==> src/rtl/bist_strait_pkg.sv <==
// Shared encodings and default parameters for the STRAIT BIST sequencer.
package bist_strait_pkg;

   localparam int DEF_NUM_PAT   = 16;
   localparam int DEF_ADDR_W    = 4;
   localparam int DEF_SHIFT_LEN = 8;
   localparam int DEF_CMP_LAT   = 1;
   localparam int DEF_ERR_W     = 8;

   typedef logic [2:0] state_t;

   localparam logic [2:0] ST_IDLE    = 3'd0;
   localparam logic [2:0] ST_SHIFT   = 3'd1;
   localparam logic [2:0] ST_LAUNCH  = 3'd2;
   localparam logic [2:0] ST_CAPTURE = 3'd3;
   localparam logic [2:0] ST_WRITE   = 3'd4;
   localparam logic [2:0] ST_COMPARE = 3'd5;
   localparam logic [2:0] ST_DONE    = 3'd6;

   typedef logic [1:0] mode_t;

   localparam logic [1:0] MODE_SA   = 2'd0;
   localparam logic [1:0] MODE_TD   = 2'd1;
   localparam logic [1:0] MODE_FULL = 2'd2;
   localparam logic [1:0] MODE_RSVD = 2'd3;

   function automatic logic is_busy(input state_t s);
      return !((s == ST_IDLE) || (s == ST_DONE));
   endfunction

endpackage

==> src/rtl/bist_phase_counter.sv <==
// Loadable down-counter timing the SHIFT and COMPARE phases; zero_o marks the last cycle.
module bist_phase_counter
   import bist_strait_pkg::*;
#(
   parameter int CNT_W = 4
) (
   input  logic             clk,
   input  logic             rst,
   input  logic             load_i,
   input  logic [CNT_W-1:0] load_val_i,
   output logic             zero_o
);

   localparam logic [CNT_W-1:0] CNT_ONE  = CNT_W'(1);
   localparam logic [CNT_W-1:0] CNT_ZERO = {CNT_W{1'b0}};

   logic [CNT_W-1:0] cnt_q;

   // Count down to zero and hold there until the next load.
   always_ff @(posedge clk) begin
      if (!rst) begin
         cnt_q <= CNT_ZERO;
      end else if (load_i) begin
         cnt_q <= load_val_i;
      end else if (cnt_q != CNT_ZERO) begin
         cnt_q <= cnt_q - CNT_ONE;
      end else begin
         cnt_q <= cnt_q;
      end
   end

   assign zero_o = (cnt_q == CNT_ZERO);

endmodule

==> src/rtl/bist_sequencer_strait.sv <==
// Per-pattern BIST schedule for the STRAIT systolic array: shift, launch/capture,
// RAM write and compare, with saturating error count and first-fail logging.
module bist_sequencer_strait
   import bist_strait_pkg::*;
#(
   parameter int NUM_PAT   = DEF_NUM_PAT,
   parameter int ADDR_W    = DEF_ADDR_W,
   parameter int SHIFT_LEN = DEF_SHIFT_LEN,
   parameter int CMP_LAT   = DEF_CMP_LAT,
   parameter int ERR_W     = DEF_ERR_W
) (
   input  logic              clk,
   input  logic              rst,
   input  logic              start,
   input  logic [1:0]        bist_mode,
   input  logic              abort,
   input  logic              compare_fail,
   output logic [ADDR_W-1:0] addr,
   output logic              scan_en,
   output logic              sa_test_en,
   output logic              td_test_en,
   output logic              ram_wr_en,
   output logic              busy,
   output logic              done,
   output logic              pass,
   output logic [ERR_W-1:0]  error_count,
   output logic [ADDR_W-1:0] first_fail_addr,
   output logic              first_fail_td,
   output logic              first_fail_valid
);

   localparam int PH_MAX = (SHIFT_LEN > CMP_LAT) ? SHIFT_LEN : CMP_LAT;
   localparam int CNT_W  = $clog2(PH_MAX) + 1;

   localparam logic [CNT_W-1:0]  SHIFT_LOAD = CNT_W'(SHIFT_LEN - 1);
   localparam logic [CNT_W-1:0]  CMP_LOAD   = CNT_W'(CMP_LAT - 1);
   localparam logic [ADDR_W-1:0] ADDR_LAST  = ADDR_W'(NUM_PAT - 1);
   localparam logic [ADDR_W-1:0] ADDR_ONE   = ADDR_W'(1);
   localparam logic [ADDR_W-1:0] ADDR_ZERO  = {ADDR_W{1'b0}};
   localparam logic [ERR_W-1:0]  ERR_MAX    = {ERR_W{1'b1}};
   localparam logic [ERR_W-1:0]  ERR_ONE    = ERR_W'(1);
   localparam logic [ERR_W-1:0]  ERR_ZERO   = {ERR_W{1'b0}};

   state_t            state_q, state_d;
   mode_t             mode_q, mode_d;
   logic              td_pass_q, td_pass_d;
   logic [ADDR_W-1:0] addr_q, addr_d;
   logic [ERR_W-1:0]  err_q, err_d;
   logic [ADDR_W-1:0] ffa_q, ffa_d;
   logic              fftd_q, fftd_d;
   logic              ffv_q, ffv_d;
   logic              busy_q, done_q, pass_q, scan_q, wr_q, sa_q, td_q;
   logic              ph_load_s;
   logic [CNT_W-1:0]  ph_val_s;
   logic              ph_zero_s;

   bist_phase_counter #(.CNT_W(CNT_W)) u_phase (
      .clk        (clk),
      .rst        (rst),
      .load_i     (ph_load_s),
      .load_val_i (ph_val_s),
      .zero_o     (ph_zero_s)
   );

   // Next-state, address stepping and fail logging.
   always_comb begin
      state_d   = state_q;
      mode_d    = mode_q;
      td_pass_d = td_pass_q;
      addr_d    = addr_q;
      err_d     = err_q;
      ffa_d     = ffa_q;
      fftd_d    = fftd_q;
      ffv_d     = ffv_q;
      if (abort) begin
         state_d = ST_IDLE;
      end else begin
         case (state_q)
            ST_IDLE, ST_DONE: begin
               if (start) begin
                  addr_d    = ADDR_ZERO;
                  err_d     = ERR_ZERO;
                  ffa_d     = ADDR_ZERO;
                  fftd_d    = 1'b0;
                  ffv_d     = 1'b0;
                  mode_d    = bist_mode;
                  td_pass_d = (bist_mode == MODE_TD);
                  state_d   = (bist_mode == MODE_RSVD) ? ST_DONE : ST_SHIFT;
               end else begin
                  state_d = state_q;
               end
            end
            ST_SHIFT: begin
               if (ph_zero_s) begin
                  state_d = td_pass_q ? ST_LAUNCH : ST_CAPTURE;
               end else begin
                  state_d = ST_SHIFT;
               end
            end
            ST_LAUNCH:  state_d = ST_CAPTURE;
            ST_CAPTURE: state_d = ST_WRITE;
            ST_WRITE:   state_d = ST_COMPARE;
            ST_COMPARE: begin
               if (ph_zero_s) begin
                  if (compare_fail) begin
                     err_d = (err_q != ERR_MAX) ? (err_q + ERR_ONE) : err_q;
                     if (!ffv_q) begin
                        ffa_d  = addr_q;
                        fftd_d = td_pass_q;
                        ffv_d  = 1'b1;
                     end else begin
                        ffv_d = ffv_q;
                     end
                  end else begin
                     err_d = err_q;
                  end
                  if (addr_q != ADDR_LAST) begin
                     addr_d  = addr_q + ADDR_ONE;
                     state_d = ST_SHIFT;
                  end else if ((mode_q == MODE_FULL) && !td_pass_q) begin
                     td_pass_d = 1'b1;
                     addr_d    = ADDR_ZERO;
                     state_d   = ST_SHIFT;
                  end else begin
                     state_d = ST_DONE;
                  end
               end else begin
                  state_d = ST_COMPARE;
               end
            end
            default: state_d = ST_IDLE;
         endcase
      end
   end

   // Phase counter is loaded on entry to SHIFT or COMPARE.
   always_comb begin
      ph_load_s = ((state_d == ST_SHIFT) && (state_q != ST_SHIFT)) ||
                  ((state_d == ST_COMPARE) && (state_q != ST_COMPARE));
      if (state_d == ST_COMPARE) begin
         ph_val_s = CMP_LOAD;
      end else begin
         ph_val_s = SHIFT_LOAD;
      end
   end

   // State, result registers and outputs decoded from the next state.
   always_ff @(posedge clk) begin
      if (!rst) begin
         state_q   <= ST_IDLE;
         mode_q    <= MODE_SA;
         td_pass_q <= 1'b0;
         addr_q    <= ADDR_ZERO;
         err_q     <= ERR_ZERO;
         ffa_q     <= ADDR_ZERO;
         fftd_q    <= 1'b0;
         ffv_q     <= 1'b0;
         busy_q    <= 1'b0;
         done_q    <= 1'b0;
         pass_q    <= 1'b0;
         scan_q    <= 1'b0;
         wr_q      <= 1'b0;
         sa_q      <= 1'b0;
         td_q      <= 1'b0;
      end else begin
         state_q   <= state_d;
         mode_q    <= mode_d;
         td_pass_q <= td_pass_d;
         addr_q    <= addr_d;
         err_q     <= err_d;
         ffa_q     <= ffa_d;
         fftd_q    <= fftd_d;
         ffv_q     <= ffv_d;
         busy_q    <= is_busy(state_d);
         done_q    <= (state_d == ST_DONE);
         pass_q    <= (state_d == ST_DONE) && (err_d == ERR_ZERO) && (mode_d != MODE_RSVD);
         scan_q    <= (state_d == ST_SHIFT);
         wr_q      <= (state_d == ST_WRITE);
         sa_q      <= is_busy(state_d) && !td_pass_d;
         td_q      <= is_busy(state_d) && td_pass_d;
      end
   end

   assign addr             = addr_q;
   assign scan_en          = scan_q;
   assign sa_test_en       = sa_q;
   assign td_test_en       = td_q;
   assign ram_wr_en        = wr_q;
   assign busy             = busy_q;
   assign done             = done_q;
   assign pass             = pass_q;
   assign error_count      = err_q;
   assign first_fail_addr  = ffa_q;
   assign first_fail_td    = fftd_q;
   assign first_fail_valid = ffv_q;

endmodule

==> config.mk <==
export PLATFORM = ihp-sg13g2
export DESIGN_NAME = bist_sequencer_strait
export DESIGN_NICKNAME = d
export VERILOG_FILES = /design/src/rtl/bist_strait_pkg.sv /design/src/rtl/bist_phase_counter.sv /design/src/rtl/bist_sequencer_strait.sv
export SDC_FILE = /design/constraint.sdc
export NUM_CORES = 1
export LEC_CHECK = 0
export BUFFER_PORTS_ARGS = -buffer_cell sg13g2_buf_4
export CORE_ASPECT_RATIO = 0.75
export CORE_UTILIZATION = 35
export DETAILED_ROUTE_END_ITERATION = 6
export HOLD_SLACK_MARGIN = 0.08
export SYNTH_ARGS = -nofsm -noshare
export SYNTH_HDL_FRONTEND = slang
export SYNTH_SLANG_ARGS = --single-unit
==> constraint.sdc <==
create_clock -name clk -period 1.5 [get_ports clk]
set_input_delay 0.3 -clock clk [delete_from_list [all_inputs] [get_ports clk]]
set_output_delay 0.3 -clock clk [all_outputs]
set_load 0.1 [all_outputs]
==> results.yml, run 1 <==
clock_tree:
  cts_tree: "built"
  postCtsSetupBuffers: 0
  cts_root_buf: "buf_4"
  clkSinkCount: 35
  ctsResizeCount: 0
  h-tree-depth: 3
  cts_buffers: 9
  clk_latency_ps: 230
  ctsHoldBuffers: 0
  path_clk_slew_ps: 40
  clk_path_buf_depth: 2
die:
  die_w_um: 151
  rows: 22
  die_h_um: 122
  die_area_um2: 18500
  io_pins: 32
  initial_utilization_pct: 36.8
  coreArea_um2: 9620
  nWellTaps: 0
timing:
  finalHoldViolations: 0
  fmax_mhz: 716
  slew_viol_final: 0
  relSlewSlack_pct: 87.1
  worst_pin_slew_ps: 324
  worst_slack_ps: 104
  hold-worst-slack_ps: 236
  setup_viol: 0
  fin_crit_sh_pct: 93.1
  rsz0062_at_grt: "no"
  fin_skew_ps: 6.21
  post-route-min-period_ps: 1400
  drv_fanout: 0
  finalSetupTns_ps: 0
place:
  place_ws_ps: 72.3
  dp_hpwl_um: 5570
  portBuffers: 31
  gp_congestion: 0.490
logic_synthesis:
  yosysSeqAreaShare_pct: 48.4
  synth_compound_area_share_pct: 14.1
  yosysWarnings: 1
  muxShareOfSynthArea_pct: 0.513
  syn_area_um2: 3540
  synth_cell_types: 30
  syn_inst: 227
  syn_area_per_cell_um2: 15.6
  ys_ff_latch: 35
  synth-simple-area-share_pct: 30.9
  synthXorXnorAreaFrac_pct: 2.05
  synth_comb_area_leader: "simple AND/OR/NAND/NOR gates"
grt:
  antenna_found_initial: 0
  gr-total-overflow: 0
  grt_max_degree: 9
  grt_pass1_wl_um: 11000
  grt_pass1_vias: 1833
  grtUsageTotal_pct: 5.49
layout:
  nNetsFinal: 324
  drive_above_1_share_pct: 17.4
  final_cell_mix: "buf_4, tiehi, dfrbpq_1, nor2_1, a21oi_1"
  layout.cells.most_common: "buf_4"
  diodes: 0
  syn_to_final_growth_pct: 27.3
route:
  wl_metal3_um: 3410
  wl_um: 6920
  route.metal4.wl_um: 73
  drtIter0Drc: 89
  dr.pass1.iters: 4
  wl_metal2_um: 3440
  post-route-drc-count: 0
  wire_per_inst_um: 21.5
  ant_nets: 0
  viasPerCell: 5.41
  vias: 1742
job:
  max-cap-violations: 0
power_and_ir_drop:
  ir_drop_uv: 3790
  power_density_nw_per_um2: 465
  p_leak_nw: 337
critical_path:
  required_ps: 1610
  critPathCaptureType: "register"
  path_max_fanout: 6
  cp.arrival_ps: 1510
  startpoint_type: "register"
  crit_type: "reg -> reg"
min_path:
  min_path_type: "in -> reg"
status:
  outcome: "completed"
metal layers:
layer | vias to the layer above | share of wire [%] | track usage (%)
Metal1 | 971 | - | -
Metal2 | 754 | 50 | 12.1
Metal3 | 17 | 49 | 10.1
Metal4 | 0 | 1.1 | 0
Metal5 | - | 0 | 0
critical path: stages, from the launching register on:
cell and delay (ps):
dfrbpq_1 230, or4_1 300, nor4_2 160, buf_1 170, a21oi_1 120, o21ai_1 120
mux2_1 130, nor4_2 40
state kept, by name, indices dropped and copies added (netlist names):
| name | cells |
|---|---|
| pass | 1 |
| first_fail_addr | 4 |
| done | 1 |
| u_phase.cnt_q | 4 |
| busy | 1 |
| ram_wr_en | 1 |
| scan_en | 1 |
| td_test_en | 1 |
| first_fail_td | 1 |
| mode_q | 2 |
| sa_test_en | 1 |
| first_fail_valid | 1 |
| state_q | 3 |
| error_count | 8 |
| addr | 4 |
| td_pass_q | 1 |
per-stage QoR:
stage          util, %  area, um2  total power [mW]  cells
6_report          46.8       4510              2.10    322
3_5_place_dp      44.8       4310              1.63    304
3_3_place_gp      44.8       4310              1.63    304
4_1_cts           46.6       4480              2.10    320
5_1_grt           46.8       4510              2.19    322
2_1_floorplan        -       3800              1.55    261
cell usage after synthesis:
cell type	instances	area share [%]
a21o_1	1	0.36
a21oi_1	23	5.9
a22oi_1	9	2.8
and2_1	14	3.6
and3_1	1	0.36
and3_2	1	0.36
and4_1	2	0.82
buf_1	3	0.62
buf_4	4	1.6
dfrbpq_1	35	48
inv_1	10	1.5
mux2_1	1	0.51
nand2_1	19	3.9
nand2b_1	5	1.3
nand3_1	5	1.3
nand3b_1	6	2.2
nand4_1	7	2.2
nor2_1	26	5.3
nor2_2	1	0.31
nor2b_1	6	1.5
nor3_1	6	1.5
nor4_1	3	0.92
nor4_2	4	2.5
o21ai_1	20	5.1
or2_1	5	1.3
or3_1	1	0.36
or4_1	3	1.2
tiehi	1	0.21
xnor2_1	2	0.82
xor2_1	3	1.2
logic make-up after synthesis:
kind of cell	after synthesis
xor gates and xnor gates	5
other	1
DFF	35
buffers and inverters	17
and+or+nand+nor	115
muxes	1
AOI/OAI and AO/OA	53
cell type report:
class	instances	area [um2]
timing repair buffer	52	611
fill	592	5110
multi-input combinational	174	1680
inverter	10	54.4
sequential	35	1730
tie	35	254
clock inverter	5	27.2
clock buffer	11	145
path summary, 6_finish.rpt:
check	start	endpoint	slack, ps	cells past startpoint
worst max register to register	u_phase.cnt_q[0]	pass	100	7
worst max-delay path	u_phase.cnt_q[0]	pass	100	7
worst min register to register	first_fail_td	first_fail_td	310	2
worst min-delay path	rst	td_pass_q	240	2
report_power, final:
| part | internal, mW | switching (mW) | total, mW |
|---|---|---|---|
| Combinational | 0.103 | 0.178 | 0.281 |
| Sequential | 1.31 | 0.0298 | 1.34 |
| Clock | 0.244 | 0.226 | 0.470 |
| Total | 1.66 | 0.433 | 2.10 |
Power figures use the tool's default switching activity.
==> inputs of run 2 (changes only) <==
--- a/config.mk
+++ b/config.mk
@@ -12,4 +12,5 @@
 export HOLD_SLACK_MARGIN = 0.08
 export SYNTH_ARGS = -nofsm -noshare
 export SYNTH_HDL_FRONTEND = slang
+export SYNTH_HIERARCHICAL = 1
 export SYNTH_SLANG_ARGS = --single-unit
==> constraint.sdc (replaced) <==
create_clock -name clk -period 1.72 [get_ports clk]
set_input_delay 0.344 -clock clk [delete_from_list [all_inputs] [get_ports clk]]
set_output_delay 0.344 -clock clk [all_outputs]
set_load 0.1 [all_outputs]
==> run 2 against run 1 <==
First-iteration DRC count grew 11%. Flip-flop and latch count is the same. Synthesized area shrank 0.15%. Critical endpoint unchanged. Largest power group unchanged.
==> results.yml, run 2 <==
status:
  outcome: "completed"
grt:
  grt_util_metal3_pct: 10.3
  grt_max_degree: 9
  grt_pass1_wl_um: 10900
  grt_use_metal4_pct: 0
  grt_use_metal2_pct: 11.8
  busiest_layer: "Metal2"
  gr-total-overflow: 0
  grtUsageTotal_pct: 5.50
  grt_pass1_vias: 1850
  antenna_found_initial: 0
clock_tree:
  h-tree-depth: 3
  cts_buffers: 9
  cts_root_buf: "buf_4"
  clk_latency_ps: 230
  cts_tree: "built"
  clk_path_buf_depth: 2
  clkSinkCount: 35
  path_clk_slew_ps: 50
power_and_ir_drop:
  p_leak_nw: 343
  power_density_nw_per_um2: 400
  ir_drop_uv: 3580
logic_synthesis:
  synth_top_cell_by_area: "dfrbpq_1"
  syn_area_um2: 3530
  syn_inst: 224
  synth_common_cells: "dfrbpq_1, nor2_1, a21oi_1, nand2_1, o21ai_1"
  ys_ff_latch: 35
  synth_cell_types: 40
  yosysTopAreaCellShare_pct: 48.5
  synth.area.top_cells: "dfrbpq_1, nor2_1, a21oi_1"
  synth.most_common_cell: "dfrbpq_1"
  yosysSeqAreaShare_pct: 48.5
  yosysWarnings: 4
  synth_ff_type: "dfrbpq_1"
  syn_area_per_cell_um2: 15.8
min_path:
  min_from: "rst"
  min_to: "u_phase/cnt_q[3]"
  worstHoldPathCells: 2
  min_path_type: "in -> reg"
layout:
  seq_area_um2: 1710
  final_cell_mix: "buf_4, dfrbpq_1, tiehi, nor2_1, nand2_1"
  largest_register_ffs: 8
  drive_above_1_share_pct: 17.7
  final_area_um2: 4430
  diodes: 0
  fin_cells: 310
  nNetsFinal: 314
  multiInputGateArea_um2: 1690
  layout.cells.most_common: "buf_4"
  syn_to_final_growth_pct: 25.2
  final_core_util_pct: 46.0
  n_fill_cell: 592
timing:
  worst_pin_slew_ps: 394
  worst_slack_ps: 142
  post-route-min-period_ps: 1580
  setup_viol: 0
  rsz0062_at_grt: "no"
  finalSetupTns_ps: 0
  fmax_mhz: 634
  finalHoldViolations: 0
  relSlewSlack_pct: 84.3
  fin_crit_sh_pct: 91.7
  drv_fanout: 0
  fin_skew_ps: 7.63
  slew_viol_final: 0
critical_path:
  critPathCaptureType: "register"
  startpoint: "u_phase/cnt_q[1]"
  crit_type: "reg -> reg"
  slowest_stage: "nor4_2"
  cpPeakStageDelay_ps: 270
  reg2reg_to: "pass"
  path_max_fanout: 6
  startpoint_type: "register"
  cp.arrival_ps: 1680
  path_delay_family: "simple AND/OR/NAND/NOR gates"
  cp_num_buf_inv: 1
  r2r_start: "u_phase/cnt_q[1]"
  path_cells: "or4_1 -> inv_1 -> nand2_1 -> nor4_2 -> a21oi_1 -> a21oi_1 -> and4_1"
  cp_common_cell: "a21oi_1"
  required_ps: 1820
  reg2regPathDepth: 7
  rrSetupSlack_ps: 140
route:
  vias: 1747
  viasPerCell: 5.64
  dr.pass1.iters: 4
  ant_nets: 0
  drtIter0Drc: 99
  wl_um: 6820
  post-route-drc-count: 0
  wire_per_inst_um: 22.0
die:
  coreArea_um2: 9620
  initial_utilization_pct: 36.7
  io_pins: 32
  die_h_um: 122
  rows: 22
  die_area_um2: 18400
  nWellTaps: 0
  die_w_um: 151
place:
  dpl_cell_area_um2: 4230
  portBuffers: 31
  dp.cells: 293
  gp_congestion: 0.469
  place_ws_ps: 141
  dp_hpwl_um: 5300
job:
  max-cap-violations: 0
## run 2: cell count changes after synthesis, sizes merged, moves of 3 or more
cell	delta
nand4	-4
nor2b	+3
nor2	+5
a21oi	-3
and2	-4
nand3	+3
a21o	+3
o21ai	-6
## run 2: cell type report
cell class	instances	area share, %
multi-input combinational	171	38.3
tie	36	5.90
clock inverter	5	0.615
sequential	35	38.7
timing repair buffer	44	12.3
clock buffer	9	2.95
inverter	10	1.23
## run 2: where the power goes
part	switching (mW)	total, mW	internal (mW)
combinational	0.131	0.211	0.0793
clock	0.203	0.404	0.200
sequential	0.0168	1.15	1.14
total	0.351	1.77	1.42
## run 2: cells by family after synthesis
family / after synthesis / synth area share [%]
and+or+nand+nor: 113 / 29.8
AOI/OAI and AO/OA: 51 / 14.7
DFF: 35 / 48.5
buffers and inverters: 15 / 3.29
xor gates and xnor gates: 5 / 2.05
other: 3 / 0.616
muxes: 2 / 1.03
## run 2: worst register-to-register path, delay by kind of cell (launching register included)
kind | cells | stage delay [ps]
compound gates | 2 | 280
buf+inv | 1 | 80
flops | 1 | 210
simple gates | 4 | 880
## run 2: timing repair
action | CTS | global route
setup buffers | 0 | 3
hold buffers | 0 | 0
gates resized for setup | 0 | 2
endpoints found under the setup margin | 0 | 4
## run 2: how the worst max path moves through the flow
stage | to | slack, ps | depth (start not counted)
2_1_floorplan | u_phase/cnt_q[2] | 90 | 9
3_3_place_gp | pass | 220 | 7
3_5_place_dp | u_phase/cnt_q[1] | 140 | 11
4_1_cts | u_phase/cnt_q[1] | 120 | 11
5_1_grt | u_phase/cnt_q[2] | 1 | 11
6_report | pass | 140 | 7
## run 2: routing by layer
layer / up-vias / part of all wire (%) / wire length, um
Metal2: 780 / 47 / 3220
Metal5: - / 0 / 0
Metal4: 0 / 0.73 / 50
Metal3: 18 / 52 / 3540
Metal1: 949 / - / -
## run 2: through the flow
step | hold slack (ps) | total power [mW]
finish | 288 | 1.77
global placement | 296 | 1.37
floorplan | 283 | 1.31
CTS | 277 | 1.78
detailed placement | 302 | 1.37
global route | 268 | 1.85
==> inputs of run 3 (changes only) <==
--- a/config.mk
+++ b/config.mk
@@ -8,6 +8,7 @@
 export BUFFER_PORTS_ARGS = -buffer_cell sg13g2_buf_4
 export CORE_ASPECT_RATIO = 0.75
 export CORE_UTILIZATION = 35
+export CTS_BUF_LIST = sg13g2_buf_8 sg13g2_buf_16
 export DETAILED_ROUTE_END_ITERATION = 6
 export HOLD_SLACK_MARGIN = 0.08
 export SYNTH_ARGS = -nofsm -noshare
==> constraint.sdc (replaced) <==
create_clock -name clk -period 1.55 [get_ports clk]
set_input_delay 0.31 -clock clk [delete_from_list [all_inputs] [get_ports clk]]
set_output_delay 0.31 -clock clk [all_outputs]
set_load 0.1 [all_outputs]
==> run 3 against run 2 <==
Non-clock buffer count grew 10. Register-to-register slack lost 30 ps. Worst setup slack lost 32 ps. Largest power group unchanged. Cell area grew 4.1%. Sequential share of layout area shrank 1.3 points. Critical path type unchanged. Combinational power grew 23%. Utilization grew 1.9 points.
==> results.yml, run 3 (synthesis results as in run 2) <==
clock_tree:
  clk_path_buf_depth: 2
  h-tree-depth: 3
  clkSinkCount: 35
  cts_root_buf: "buf_8"
  path_clk_slew_ps: 30
  cts_buffers: 9
  clk_latency_ps: 170
  cts_tree: "built"
die:
  initial_utilization_pct: 36.7
  io_pins: 32
  coreArea_um2: 9620
  die_h_um: 122
  rows: 22
  die_w_um: 151
  nWellTaps: 0
  die_area_um2: 18400
critical_path:
  required_ps: 1600
  crit_type: "reg -> reg"
  cp_common_cell: "nor2b_1"
  rrSetupSlack_ps: 110
  path_max_fanout: 6
  slowest_stage: "or4_1"
  reg2regPathDepth: 11
  path_cells: "or4_1 -> inv_2 -> and2_1 -> nand2_2 -> nor2_2 -> a221oi_1 -> o21ai_1 -> a21oi_2 -> nor2b_1 -> a22oi_1 -> nor2b_1"
  startpoint_type: "register"
  r2r_start: "u_phase/cnt_q[2]"
  critPathCaptureType: "register"
  reg2reg_to: "u_phase/cnt_q[3]"
  cp.arrival_ps: 1490
  cpPeakStageDelay_ps: 240
grt:
  grt_max_degree: 9
  antenna_found_initial: 0
  grtUsageTotal_pct: 5.57
  gr-total-overflow: 0
  grt_pass1_vias: 1829
  grt_pass1_wl_um: 11200
route:
  post-route-drc-count: 0
  route.metal4.wl_um: 87
  drtIter0Drc: 104
  wire_per_inst_um: 22.1
  wl_metal3_um: 3610
  ant_nets: 0
  viasPerCell: 5.48
  vias: 1755
  wl_metal2_um: 3370
  wl_um: 7060
  dr.pass1.iters: 4
place:
  portBuffers: 31
  gp_congestion: 0.473
  dp_hpwl_um: 5380
layout:
  largest_register_ffs: 8
  diodes: 0
  nNetsFinal: 324
  final_cell_mix: "tiehi, buf_4, nor2_1, dfrbpq_1, buf_1"
  syn_to_final_growth_pct: 30.3
  drive_above_1_share_pct: 20.6
  layout.cells.most_common: "tiehi"
timing:
  relSlewSlack_pct: 86.6
  fmax_mhz: 695
  slew_viol_final: 0
  finalHoldViolations: 0
  finalSetupTns_ps: 0
  fin_crit_sh_pct: 92.9
  hold-worst-slack_ps: 315
  post-route-min-period_ps: 1440
  setup_viol: 0
  drv_fanout: 0
  worst_pin_slew_ps: 336
  fin_skew_ps: 3.32
min_path:
  min_to: "mode_q[1]"
  min_from: "bist_mode[1]"
  worstHoldPathCells: 3
  min_path_type: "in -> reg"
power_and_ir_drop:
  clkPwrFrac_pct: 31.4
  ir_drop_uv: 9900
  power_density_nw_per_um2: 489
  power_frac_comb_pct: 11.5
  p_sw_share_pct: 19.9
  pwr-share-seq_pct: 57.0
  intPower_mw: 1.80
  p_sw_mw: 0.448
  p_leak_nw: 336
status:
  outcome: "completed"
job:
  max-cap-violations: 0
## run 3: repair_timing
action,in CTS,in global routing
resized for setup,1,8
cloned,0,0
hold buffers,0,0
setup buffers,4,5
pin swaps,2,5
endpoints found under the hold margin,0,0
endpoints found under the setup margin,8,21
## run 3: metrics by stage
| step | instance area (um2) | cells | setup WS [ps] | total power, mW | utilization [%] |
|---|---|---|---|---|---|
| 2_1_floorplan | 3780 | 257 | 44.4 | 1.46 | - |
| 3_3_place_gp | 4270 | 297 | 38.6 | 1.52 | 44.4 |
| 3_5_place_dp | 4270 | 297 | -14.1 | 1.53 | 44.4 |
| 4_1_cts | 4550 | 315 | 17.0 | 2.24 | 47.2 |
| 5_1_grt | 4600 | 320 | -5.94 | 2.34 | 47.9 |
| 6_report | 4600 | 320 | 110 | 2.25 | 47.9 |
## run 3: worst max-delay path by stage
stage,startpoint,endpoint,cells after the start
final,u_phase/cnt_q[2],u_phase/cnt_q[3],11
after global routing,u_phase/cnt_q[2],u_phase/cnt_q[1],11
after CTS,u_phase/cnt_q[1],u_phase/cnt_q[1],11
after detailed placement,u_phase/cnt_q[1],pass,7
after global placement,u_phase/cnt_q[1],pass,7
after floorplan,u_phase/cnt_q[0],u_phase/cnt_q[2],11
## run 3: final cells by class
| cell class | instances | area, um2 |
|---|---|---|
| Inverter | 10 | 58.1 |
| Multi-Input combinational cell | 171 | 1700 |
| Sequential cell | 35 | 1720 |
| Tie cell | 36 | 261 |
| Timing Repair Buffer | 54 | 619 |
| Clock buffer | 9 | 212 |
| Clock inverter | 5 | 27.2 |
| Fill cell | 586 | 5020 |
## run 3: power groups by stage
stage | clock network [mW] | logic (mW) | registers [mW]
after CTS | 0.724 | 0.238 | 1.28
after global placement | 0 | 0.232 | 1.29
final | 0.708 | 0.260 | 1.29
after global routing | 0.764 | 0.286 | 1.29
after detailed placement | 0 | 0.236 | 1.29
after floorplan | 0 | 0.140 | 1.32
## run 3: critical path, delay by kind of cell, from the launching register on
family / cells / cell delay (ps)
buf+inv: 1 / 60
simple gates: 6 / 600
flops: 1 / 190
compound gates: 4 / 460
## run 3: metal layers
layer | track usage, % | share of wire (%)
Metal2 | 12.0 | 48
Metal3 | 10.4 | 51
Metal4 | 0 | 1.2
Metal5 | 0 | 0
